[src/rtl/bcd_counter_chain.sv]
// bcd_counter_chain: multi-digit BCD event counter with ripple-carry between
// decades, count enable, synchronous clear, a snapshot register loaded by
// latch, and a sticky overflow flag.
// Optional feature: define BCD_COUNTER_UPDOWN_EN to add the dn input
// (BCD down-count with borrow propagation).
module bcd_counter_chain #(
  parameter  int NUM_DIGITS = 4,
  localparam int W          = 4 * NUM_DIGITS
) (
  input  logic         clk,
  input  logic         reset,
  input  logic         en,
  input  logic         clr,
  input  logic         latch,
`ifdef BCD_COUNTER_UPDOWN_EN
  input  logic         dn,
`endif
  output logic [W-1:0] count,
  output logic         carry,
  output logic         overflow,
  output logic [W-1:0] count_q,
  output logic         ovf_q,
  output logic         q_valid
);

  // Count direction: 1 = decrement. It is tied low in the up-only build.
  logic down_w;
`ifdef BCD_COUNTER_UPDOWN_EN
  assign down_w = dn;
`else
  assign down_w = 1'b0;
`endif

  // Live state and snapshot state
  logic [W-1:0] cnt_q;
  logic [W-1:0] cnt_d;
  logic         ovf_live_q;
  logic         ovf_live_d;
  logic [W-1:0] snap_cnt_q;
  logic         snap_ovf_q;
  logic         q_valid_q;

  // Per-digit classification:
  // - is_term marks the digit that rolls over on an up-count (>= 9, so that
  //   the illegal codes 10..15 also roll over).
  // - is_nine and is_zero are strict and drive the external carry.
  logic [NUM_DIGITS-1:0] is_term;
  logic [NUM_DIGITS-1:0] is_nine;
  logic [NUM_DIGITS-1:0] is_zero;

  // chain[k] = every digit below k is at its rollover value in the
  // current direction. chain[0] is always 1.
  logic [NUM_DIGITS:0]   chain;

  logic step;
  logic wrap;

  assign step = en & ~clr;

  genvar gi;
  generate
    for (gi = 0; gi < NUM_DIGITS; gi++) begin : g_digit
      logic [3:0] dig;
      logic [3:0] nxt;

      assign dig         = cnt_q[4*gi +: 4];
      assign is_term[gi] = (dig >= 4'd9);
      assign is_nine[gi] = (dig == 4'd9);
      assign is_zero[gi] = (dig == 4'd0);

      // Next value of this decade. An illegal code snaps back to a legal
      // one on the next step in either direction.
      always_comb begin
        nxt = dig;
        if (clr) begin
          nxt = 4'd0;
        end else if (en && chain[gi]) begin
          if (down_w) begin
            if (is_zero[gi])       nxt = 4'd9;
            else if (dig > 4'd9)   nxt = 4'd9;
            else                   nxt = dig - 4'd1;
          end else begin
            if (is_term[gi])       nxt = 4'd0;
            else                   nxt = dig + 4'd1;
          end
        end
      end

      assign cnt_d[4*gi +: 4] = nxt;
    end
  endgenerate

  // Ripple-carry / ripple-borrow chain between the decades
  always_comb begin
    chain    = '0;
    chain[0] = 1'b1;
    for (int k = 0; k < NUM_DIGITS; k++) begin
      chain[k+1] = chain[k] & (down_w ? is_zero[k] : is_term[k]);
    end
  end

  // A full-range wrap happens when the step ripples through every digit
  assign wrap = step & chain[NUM_DIGITS];

  // Sticky overflow. Clear has priority over a simultaneous wrap.
  always_comb begin
    ovf_live_d = ovf_live_q;
    if (clr)       ovf_live_d = 1'b0;
    else if (wrap) ovf_live_d = 1'b1;
  end

  // Live counter and overflow registers
  always_ff @(posedge clk or negedge reset) begin
    if (!reset) begin
      cnt_q      <= '0;
      ovf_live_q <= 1'b0;
    end else begin
      cnt_q      <= cnt_d;
      ovf_live_q <= ovf_live_d;
    end
  end

  // Snapshot of the pre-edge count and overflow. q_valid follows latch by one cycle.
  always_ff @(posedge clk or negedge reset) begin
    if (!reset) begin
      snap_cnt_q <= '0;
      snap_ovf_q <= 1'b0;
      q_valid_q  <= 1'b0;
    end else begin
      q_valid_q <= latch;
      if (latch) begin
        snap_cnt_q <= cnt_q;
        snap_ovf_q <= ovf_live_q;
      end
    end
  end

  assign count    = cnt_q;
  assign overflow = ovf_live_q;
  assign count_q  = snap_cnt_q;
  assign ovf_q    = snap_ovf_q;
  assign q_valid  = q_valid_q;
  assign carry    = en & (down_w ? (&is_zero) : (&is_nine));

endmodule

[config.mk]
export PLATFORM = ihp-sg13g2
export DESIGN_NAME = bcd_counter_chain
export DESIGN_NICKNAME = d
export VERILOG_FILES = /design/src/rtl/bcd_counter_chain.sv
export SDC_FILE = /design/constraint.sdc
export NUM_CORES = 1
export LEC_CHECK = 0
export BUFFER_PORTS_ARGS = -buffer_cell sg13g2_buf_1
export CAP_MARGIN = 20
export CORE_MARGIN = 35
export CORE_UTILIZATION = 55
export CTS_BUF_LIST = sg13g2_buf_8
export DETAILED_ROUTE_END_ITERATION = 7
export PLACE_DENSITY = 0.92
export SKIP_CTS_REPAIR_TIMING = 1
export SYNTH_ARGS = -nofsm -noshare
export SYNTH_HDL_FRONTEND = slang
export SYNTH_SLANG_ARGS = --single-unit
[constraint.sdc]
create_clock -name clk -period 2.3 [get_ports clk]
set_input_delay 0.23 -clock clk [delete_from_list [all_inputs] [get_ports clk]]
set_output_delay 0.23 -clock clk [all_outputs]
set_load 0.03 [all_outputs]
==> results of run 1 <==
## how the worst max path moves through the flow
stage,from,end,slack [ps],depth (start not counted)
2_1_floorplan,count[12],carry,950,4
5_1_grt,count[12],carry,760,5
3_3_place_gp,clr,count[10],910,6
6_report,count[12],carry,900,5
4_1_cts,count[12],carry,880,5
3_5_place_dp,clr,count[10],860,6
## routing by layer
metal	global-route usage (%)	vias to the layer above	share of wire [%]
Metal3	5.315	54	38
Metal1	-	719	-
Metal5	0	-	0
Metal4	0	0	4.4
Metal2	11.06	634	58
## power by group through the flow
| stage | combinational, mW | clock, mW | sequential, mW |
|---|---|---|---|
| after floorplan | 0.202 | 0 | 1.29 |
| after CTS | 0.522 | 0.461 | 1.14 |
| final | 0.510 | 0.452 | 1.14 |
| after global routing | 0.557 | 0.482 | 1.15 |
| after detailed placement | 0.518 | 0 | 1.14 |
| after global placement | 0.508 | 0 | 1.14 |
## cells by family (layout without fill, tap and decap cells)
family	count (synthesis)	count (layout)	share of synthesized area, %
and+or+nand+nor	60	60	18.05
DFF	35	35	55.39
AOI/OAI and AO/OA	32	32	10.32
muxes	17	17	10.02
buffers and inverters	16	76	6.213
## sequential cells by signal, summed over array words and instances (netlist names)
register / count
count: 16
count_q: 16
ovf_q: 1
overflow: 1
q_valid: 1
## synthesized netlist by cell type
library cell  count  area, um^2
nor2_1            7       50.80
and2_1            1       9.072
or3_1             2       25.40
or2_1             1       9.072
mux2_1           16       290.3
buf_1             1       7.258
a21o_2            1       14.52
buf_8             4       94.35
a21oi_1          12       108.9
nand2b_1          4       36.29
buf_4             3       43.55
a22oi_1           1       10.85
dfrbpq_1         35        1715
and4_1            1       14.52
nand3_1           6       54.43
or4_1             2       29.03
or2_2             1       10.89
mux2_2            1       19.96
nand4_1          12       130.6
nor4_1            2       21.77
nor2b_1           2       18.14
inv_1             7       38.10
nor3_1            6       54.43
nand2_1          13       94.35
buf_2             1       9.072
a21o_1            6       76.20
o21ai_1          12       108.9
## cell type report
type                            count  area, um^2
Clock buffer                        9       212.3
Fill cell                         242        1798
Timing Repair Buffer               55       399.2
Clock inverter                      5       27.22
Sequential cell                    35        1715
Inverter                            7       38.10
Multi-Input combinational cell    109        1188
## critical path, cell delays in order, from the launching register on
cell and delay [ps]:
dfrbpq_1 240, inv_1 90, nor3_1 170, nand4_1 150, nor4_1 160, buf_1 200
## metrics by stage
stage                     util, %  hold slack (ps)
final                       66.57            265.3
after global routing        66.57            271.1
after CTS                   66.57            257.6
after detailed placement    62.11            308.1
after global placement      62.11            302.0
after floorplan                 -            262.2
==> run metrics, run 1 <==
status=finished clean; Comb pwr share=24.3%; power per cell area=586.5 nW/um^2; GR Util All Layers=3.935%; Core Area=5378 um^2; Ys Warns=1; drt first pass iters=4; via density per instance=6.395; Finished Layout Cells=220; Die ar.=21,030 um^2; Taps Inserted=0; first-pass GRT wire length=9.216 mm; depth of the CTS H-tree=3; Max clock buf depth=2; synthesized instance count=160; dpl ws=862.5 ps; total I/O pin count=41; Reg-to-Reg Start=count[4]; WP data required=2070 ps; critical path launch point type=register; CTS Sinks=35; cells on worst reg2reg path=5; design area=3580 um^2; DR WL Metal3=2.280 mm; clk_skew=0.6015 ps; Data arrival, critical path=1170 ps; Hold Vio Cnt, Final=0; Tot Pwr=2.100 mW; GPL Wtd Cong=0.4925; post-route ant nets=0; synthesized area=3095 um^2; Hold Crit Class=in -> reg; post-DP HPWL=4.810 mm; Final #Nets=222; diodes inserted=0; Post-Place Cell Area=3340 um^2; crit end category=primary output; Hold Crit Depth=2; CP Max Fanout=7; type of the worst setup path=reg -> out; worst-skew pair later-pin latency=170 ps; area grow syn2layout=15.65%; Initial Util=57.56%; placed cell count=206; setup TNS=0 ps; final wirelength=6.038 mm; root buffer cell=buf_8; Seq/Total Area, Yosys=55.39%; Yosys cell types=27; switching share of power=28.15%; Internal=1.508 mW; Initial DRC Count=106; layout cell share with drive strength beyond 1=5.455%; Die W=145.0 um; final worst path period need=1396 ps; Pins Over Slew Limit=0; drt drc=0; syn nets=165; VDD IR max=6185 uV; drt wl/cell=27.45 um; initial antenna violation count=0; commonest non-fill, non-tap cell in the layout=buf_1; number of max-cap violations=0; max-fanout violation count=0; Worst R2R Setup Slack=960 ps; clock slew at reported path FFs=20 ps; RSZ-0062 raised after global routing=false; Worst Hold End=count[2]; CTS tree=built; Clk pwr share=21.5%; Row Count=19; Seq pwr share=54.2%; Lkg Pwr=136.8 nW; Die Y=145.0 um; Metal2 wire length=3.491 mm; Period Utilization, post-route=60.69%; FF-to-FF End=count[10]; GRT overflow=0; largest net degree at the start of global routing=9; I/O Buffers=40; CTS buffer count=9; Slew HR=83.13%; Avg Inst Size Synth=19.35 um^2; fin worst setup slack=904.2 ps; via count=1,407; commonest cells after routing, fill and taps aside=buf_1 (55), dfrbpq_1 (35), mux2_1 (16), nand2_1 (13); vias in the first global route=1,364; fmax=716.4 MHz; routed wl Metal4=266 um; register bit total from synthesis=35; P_sw=0.5911 mW; min-delay src=clr; setup violators final=0; worst slew pin tran=423.0 ps
No activity file was read; power rests on OpenSTA's default activity.
==> run 2: changes to the inputs <==
ABC_AREA = 1   (was unset)
CORE_UTILIZATION = 54   (was 55)
clock period = 1.3 ns   (was 2.3 ns; I/O delays follow)
==> run 2 against run 1 <==
  * Combinational power rose by 37%
  * Area after synthesis fell by 7.7%
  * Flip-flop and latch count did not move
  * Setup slack got worse by 770 ps
  * Cell area fell by 4.0%
  * Hold slack got worse by 87 ps
  * Clock skew rose by 2.1 ps
  * Core utilization rose by 3.1 points
  * Register-to-register slack got worse by 700 ps
  * Clock power rose by 79%
  * Largest cell class unchanged
  * Largest power group unchanged
==> run metrics, run 2 <==
status=finished clean; Tot Pwr=3.437 mW (+64%); Multi-input gate area=1002 um^2 (-16%); vias in the first global route=1,338 (-1.9%); Synth area leaders=dfrbpq_1 (60%), nor2_1 (7.4%), a21oi_1 (6.3%); dominant synthesized flop cell=dfrbpq_1; Die W=142.7 um (-1.6%); Fillers=226 (-6.6%); CTS Sinks=35 (unchanged); Seq/Total Area, Yosys=60.00% (+4.6 points); depth of the CTS H-tree=3 (unchanged); GRT overflow=0 (unchanged); Post-Place Cell Area=3197 um^2 (-4.3%); Comb pwr share=20.3% (-4.0 points); Yosys cell types=21 (-22%); final core utilization=69.68% (+3.1 points); drt wl/cell=26.51 um (-3.4%); CP Max Fanout=3 (-4); final worst path period need=1162 ps; Initial DRC Count=69 (-35%); syn nets=170 (+3.0%); post-DP HPWL=4.768 mm (-0.86%); number of max-cap violations=0 (unchanged); compound-gate portion of the synthesized area=8.381% (-1.9 points); Die Y=142.7 um (-1.6%); Seq pwr share=56.1% (+1.9 points); P_sw=0.9197 mW (+56%); commonest non-fill, non-tap cell in the layout=buf_1; dominant cell type by area after synthesis=dfrbpq_1; Core Area=4932 um^2 (-8.3%); RSZ-0062 raised after global routing=false; Period Utilization, post-route=89.41%; clock slew at reported path FFs=30 ps (about the same); XOR/XNOR Fraction of Synth Area=1.524% (+1.5 points); main combinational cell family by area after synthesis=simple AND/OR/NAND/NOR gates; drt first pass iters=4 (unchanged); VDD IR max=7362 uV (+19%); power per cell area=1000 nW/um^2 (+71%); CTS buffer count=9 (unchanged); area grow syn2layout=20.25%; total I/O pin count=41 (unchanged); Post-synth top cells=dfrbpq_1 (35), nor2_1 (29), a21oi_1 (20), inv_1 (17), nand2_1 (17); type of the worst setup path=reg -> out; synthesized instance count=165 (+3.1%); GR Util All Layers=4.115% (+0.18 points); I/O Buffers=40 (unchanged); commonest cells after routing, fill and taps aside=buf_1 (50), dfrbpq_1 (35), nor2_1 (29), inv_1 (22), a21oi_1 (20); Die ar.=20,380 um^2 (-3.1%); Clk pwr share=23.6% (+2.1 points); first-pass GRT wire length=9.086 mm (-1.4%); design area=3436 um^2 (-4.0%); dpl ws=291.3 ps (-571.2 ps); max-fanout violation count=0 (unchanged); Hold Crit Class=in -> reg; register bit total from synthesis=35 (unchanged); worst-skew pair later-pin latency=160 ps (about the same); routing usage on Metal4=0.2004% (+0.20 points); Finished Layout Cells=226 (+2.7%); Pins Over Slew Limit=0 (unchanged); worst slew pin tran=227.4 ps (-195.6 ps); gr busiest metal=Metal2; layout cell share with drive strength beyond 1=9.735% (+4.3 points); setup violators final=0 (unchanged); placed cell count=212 (+2.9%); initial antenna violation count=0 (unchanged); Row Count=18 (-1); critical path launch point type=register; Ys Warns=1 (unchanged); via density per instance=5.805 (-9.2%); Storage cell area=1715 um^2 (unchanged); simple-gate share of the synthesized area=20.06% (+2.0 points); WP data required=1170 ps (-900 ps); fin worst setup slack=137.7 ps (-766.6 ps); global routing usage on Metal2=10.62% (-0.44 points); fmax=860.3 MHz; Initial Util=57.95% (+0.39 points); Final #Nets=228 (+2.7%); final wirelength=5.991 mm (-0.78%); Lkg Pwr=115.3 nW (-16%); CTS tree=built; Avg Inst Size Synth=17.32 um^2 (-10%); most frequent cell after synthesis=dfrbpq_1; switching share of power=26.76% (-1.4 points); post-synthesis mux area share=5.079% (-4.9 points); Internal=2.517 mW (+67%); Fin Hold WS=178.2 ps (-87.09 ps); root buffer cell=buf_8; Data arrival, critical path=1030 ps (-140 ps); top cell type's share of synthesized area=60.00% (+4.6 points); synthesized area=2858 um^2 (-7.7%); post-route ant nets=0 (unchanged); Hold Vio Cnt, Final=0 (unchanged); diodes inserted=0 (unchanged); via count=1,312 (-6.8%); drt drc=0 (unchanged); largest net degree at the start of global routing=9 (unchanged); GPL Wtd Cong=0.5087 (+3.3%); global-route Metal3 utilization=6.139% (+0.82 points); setup TNS=0 ps (unchanged); Max clock buf depth=2 (unchanged); crit end category=primary output; Taps Inserted=0 (unchanged); Slew HR=90.93% (+7.8 points); clk_skew=2.674 ps (+2.072 ps)
[run 2: power by group through the flow]
stage                     clock (mW)  combinational [mW]  sequential (mW)
after floorplan                    0               0.241             2.14
after global placement             0               0.700             1.93
after detailed placement           0               0.706             1.94
after CTS                      0.821               0.715             1.93
after global routing           0.867               0.763             1.96
final                          0.810               0.698             1.93
[run 2: final cells by class]
type                    instances  share of cell area, %
clock buffers                   9                  6.177
clock inverters                 5                 0.7920
inverters                      20                  3.432
multi-input cells             107                  29.14
flip-flops and latches         35                  49.89
repair buffers                 50                  10.56
[run 2: cells by family after synthesis]
kind of cell / Yosys count
AO/OA/AOI/OAI: 26
buffers and inverters: 23
flip-flops: 35
XOR/XNOR: 3
AND/OR/NAND/NOR: 70
multiplexers: 8
[run 2: path summary, 6_finish.rpt]
path | start | cells past startpoint | slack, ps | end
worst min register to register | count_q[14] | 2 | 290 | count_q[14]
min in group asynchronous | reset | 1 | 280 | count_q[5]
worst min-delay path | clr | 2 | 180 | overflow
worst max register to register | count[0] | 7 | 260 | count[12]
worst max-delay path | count[7] | 5 | 140 | carry
max in group asynchronous | reset | 2 | 720 | count_q[12]
[run 2: worst max-delay path: stages (launching register included)]
cell      delay [ps]
dfrbpq_1         210
inv_1             90
nor4_1           160
nand3_1          120
nor3_1           110
buf_1            190
[run 2: per-layer routing]
metal	wire length, um	vias up
Metal1	-	684
Metal2	3377	603
Metal3	2421	23
Metal4	178	2
Metal5	13	-
==> run 3: changes to the inputs <==
CELL_PAD_IN_SITES_DETAIL_PLACEMENT = 0   (was unset)
CELL_PAD_IN_SITES_GLOBAL_PLACEMENT = 1   (was unset)
CORE_UTILIZATION = 43   (was 54)
CTS_CLUSTER_SIZE = 7   (was unset)
==> run 3 against run 2 <==
  * Non-clock buffer count up 2
  * Register-to-register slack about the same
  * Clock power down 1%
  * Combinational power down 1%
  * Routed wire length down 4.0%
  * First-iteration DRC count up 2.9%
  * Highest routed layer is now Metal4
==> run metrics, run 3 (same netlist as run 2, synthesis figures left out) <==
status=finished clean; CP bufs+invs=2 (unchanged); CTS Sinks=35 (unchanged); Core Area=6133 um^2 (+24%); Hold Crit Class=in -> reg; max-fanout violation count=0 (unchanged); final wirelength=5.753 mm (-4.0%); Row Count=20 (+2); Die W=151.5 um (+6.1%); clock slew at reported path FFs=30 ps (about the same); worst-skew pair later-pin latency=170 ps (about the same); CP Max Fanout=5 (+2); Lkg Pwr=184.3 nW (+60%); commonest non-fill, non-tap cell in the layout=buf_1; first-pass GRT wire length=8.748 mm (-3.7%); total I/O pin count=41 (unchanged); layout cell share with drive strength beyond 1=11.40% (+1.7 points); number of max-cap violations=0 (unchanged); area grow syn2layout=21.02%; Pins Over Slew Limit=0 (unchanged); CP max stage delay=220 ps (about the same); Initial Util=46.60% (-11 points); placed cell count=214 (+0.94%); setup TNS=0 ps (unchanged); RSZ-0062 raised after global routing=false; drt first pass iters=4 (unchanged); CTS tree=built; post-DP HPWL=4.794 mm (+0.53%); I/O Buffers=40 (unchanged); Die Y=151.5 um (+6.1%); power per cell area=989.1 nW/um^2 (-1.1%); drt wl/cell=25.23 um (-4.8%); GRT overflow=0 (unchanged); depth of the CTS H-tree=3 (unchanged); Max clock buf depth=2 (unchanged); type of the worst setup path=reg -> out; worst slew pin tran=210.5 ps (-16.87 ps); drt drc=0 (unchanged); root buffer cell=buf_8; cell family with most CP delay=simple AND/OR/NAND/NOR gates; final worst path period need=1126 ps (-36.50 ps); WP data required=1170 ps (about the same); Cell Chain, Critical Path=inv_1 > nor4_1 > nand3_1 > nor3_1 > buf_1; post-route ant nets=0 (unchanged); Hold Vio Cnt, Final=0 (unchanged); initial antenna violation count=0 (unchanged); VDD IR max=13,230 uV (+80%); clk_skew=1.206 ps (-1.468 ps); GPL Wtd Cong=0.5117 (+0.59%); Crit-path slowest cell=dfrbpq_1; critical path launch point type=register; largest net degree at the start of global routing=9 (unchanged); via count=1,244 (-5.2%); vias in the first global route=1,287 (-3.8%); Taps Inserted=0 (unchanged); Tot Pwr=3.421 mW (-0.48%); commonest cells after routing, fill and taps aside=buf_1 (48), dfrbpq_1 (35), nor2_1 (29), inv_1 (22), a21oi_1 (20); Period Utilization, post-route=86.60% (-2.8 points); Data arrival, critical path=1000 ps (-30 ps); Initial DRC Count=71 (+2.9%); Die ar.=22,960 um^2 (+13%); setup violators final=0 (unchanged); fmax=888.2 MHz (+3.2%); diodes inserted=0 (unchanged); Final #Nets=230 (+0.88%); crit end category=primary output; via density per instance=5.456 (-6.0%); CTS buffer count=9 (unchanged); GR Util All Layers=3.416% (-0.70 points); Finished Layout Cells=228 (+0.88%); Slew HR=91.60% (+0.67 points)
run 3: cell count changes in the layout (fill, tap and decap cells not counted):
cell	change
buf_1	-2
buf_2	+4
run 3: routing by layer:
metal | routed length (um) | track usage [%] | share of wire (%)
Metal2 | 3418 | 9.524 | 59
Metal4 | 71 | 0 | 1.2
Metal3 | 2264 | 4.660 | 39
Metal5 | 0 | 0 | 0
run 3: path summary, 6_finish.rpt:
check	cells past startpoint	slack [ps]	from	to
max	5	170	count[12]	carry
min	1	120	latch	q_valid
max reg2reg	7	270	count[0]	count[12]
min reg2reg	2	290	ovf_q	ovf_q
max in group asynchronous	3	660	reset	count_q[9]
min in group asynchronous	1	280	reset	count_q[1]
run 3: per-stage QoR:
stage / worst slack [ps] / instance area (um^2) / util, % / hold slack [ps]
CTS: 159.8 / 3458 / 56.39 / 112.5
global route: 109.5 / 3458 / 56.39 / 120.7
finish: 174.2 / 3458 / 56.39 / 119.1
global placement: 320.4 / 3219 / 52.49 / 284.0
floorplan: 272.0 / 2858 / - / 162.2
detailed placement: 279.5 / 3219 / 52.49 / 287.6
run 3: report_power, final:
part / switching (mW) / internal [mW] / total, mW
sequential: 0.143 / 1.79 / 1.93
combinational: 0.475 / 0.214 / 0.689
clock: 0.284 / 0.518 / 0.802
total: 0.901 / 2.52 / 3.42
run 3: final cells by class:
class / count / area (um^2)
Clock buffer: 9 / 212.3
Multi-Input combinational cell: 107 / 1002
Inverter: 20 / 117.9
Fill cell: 350 / 2674
Sequential cell: 35 / 1715
Clock inverter: 5 / 27.22
Timing Repair Buffer: 52 / 384.7
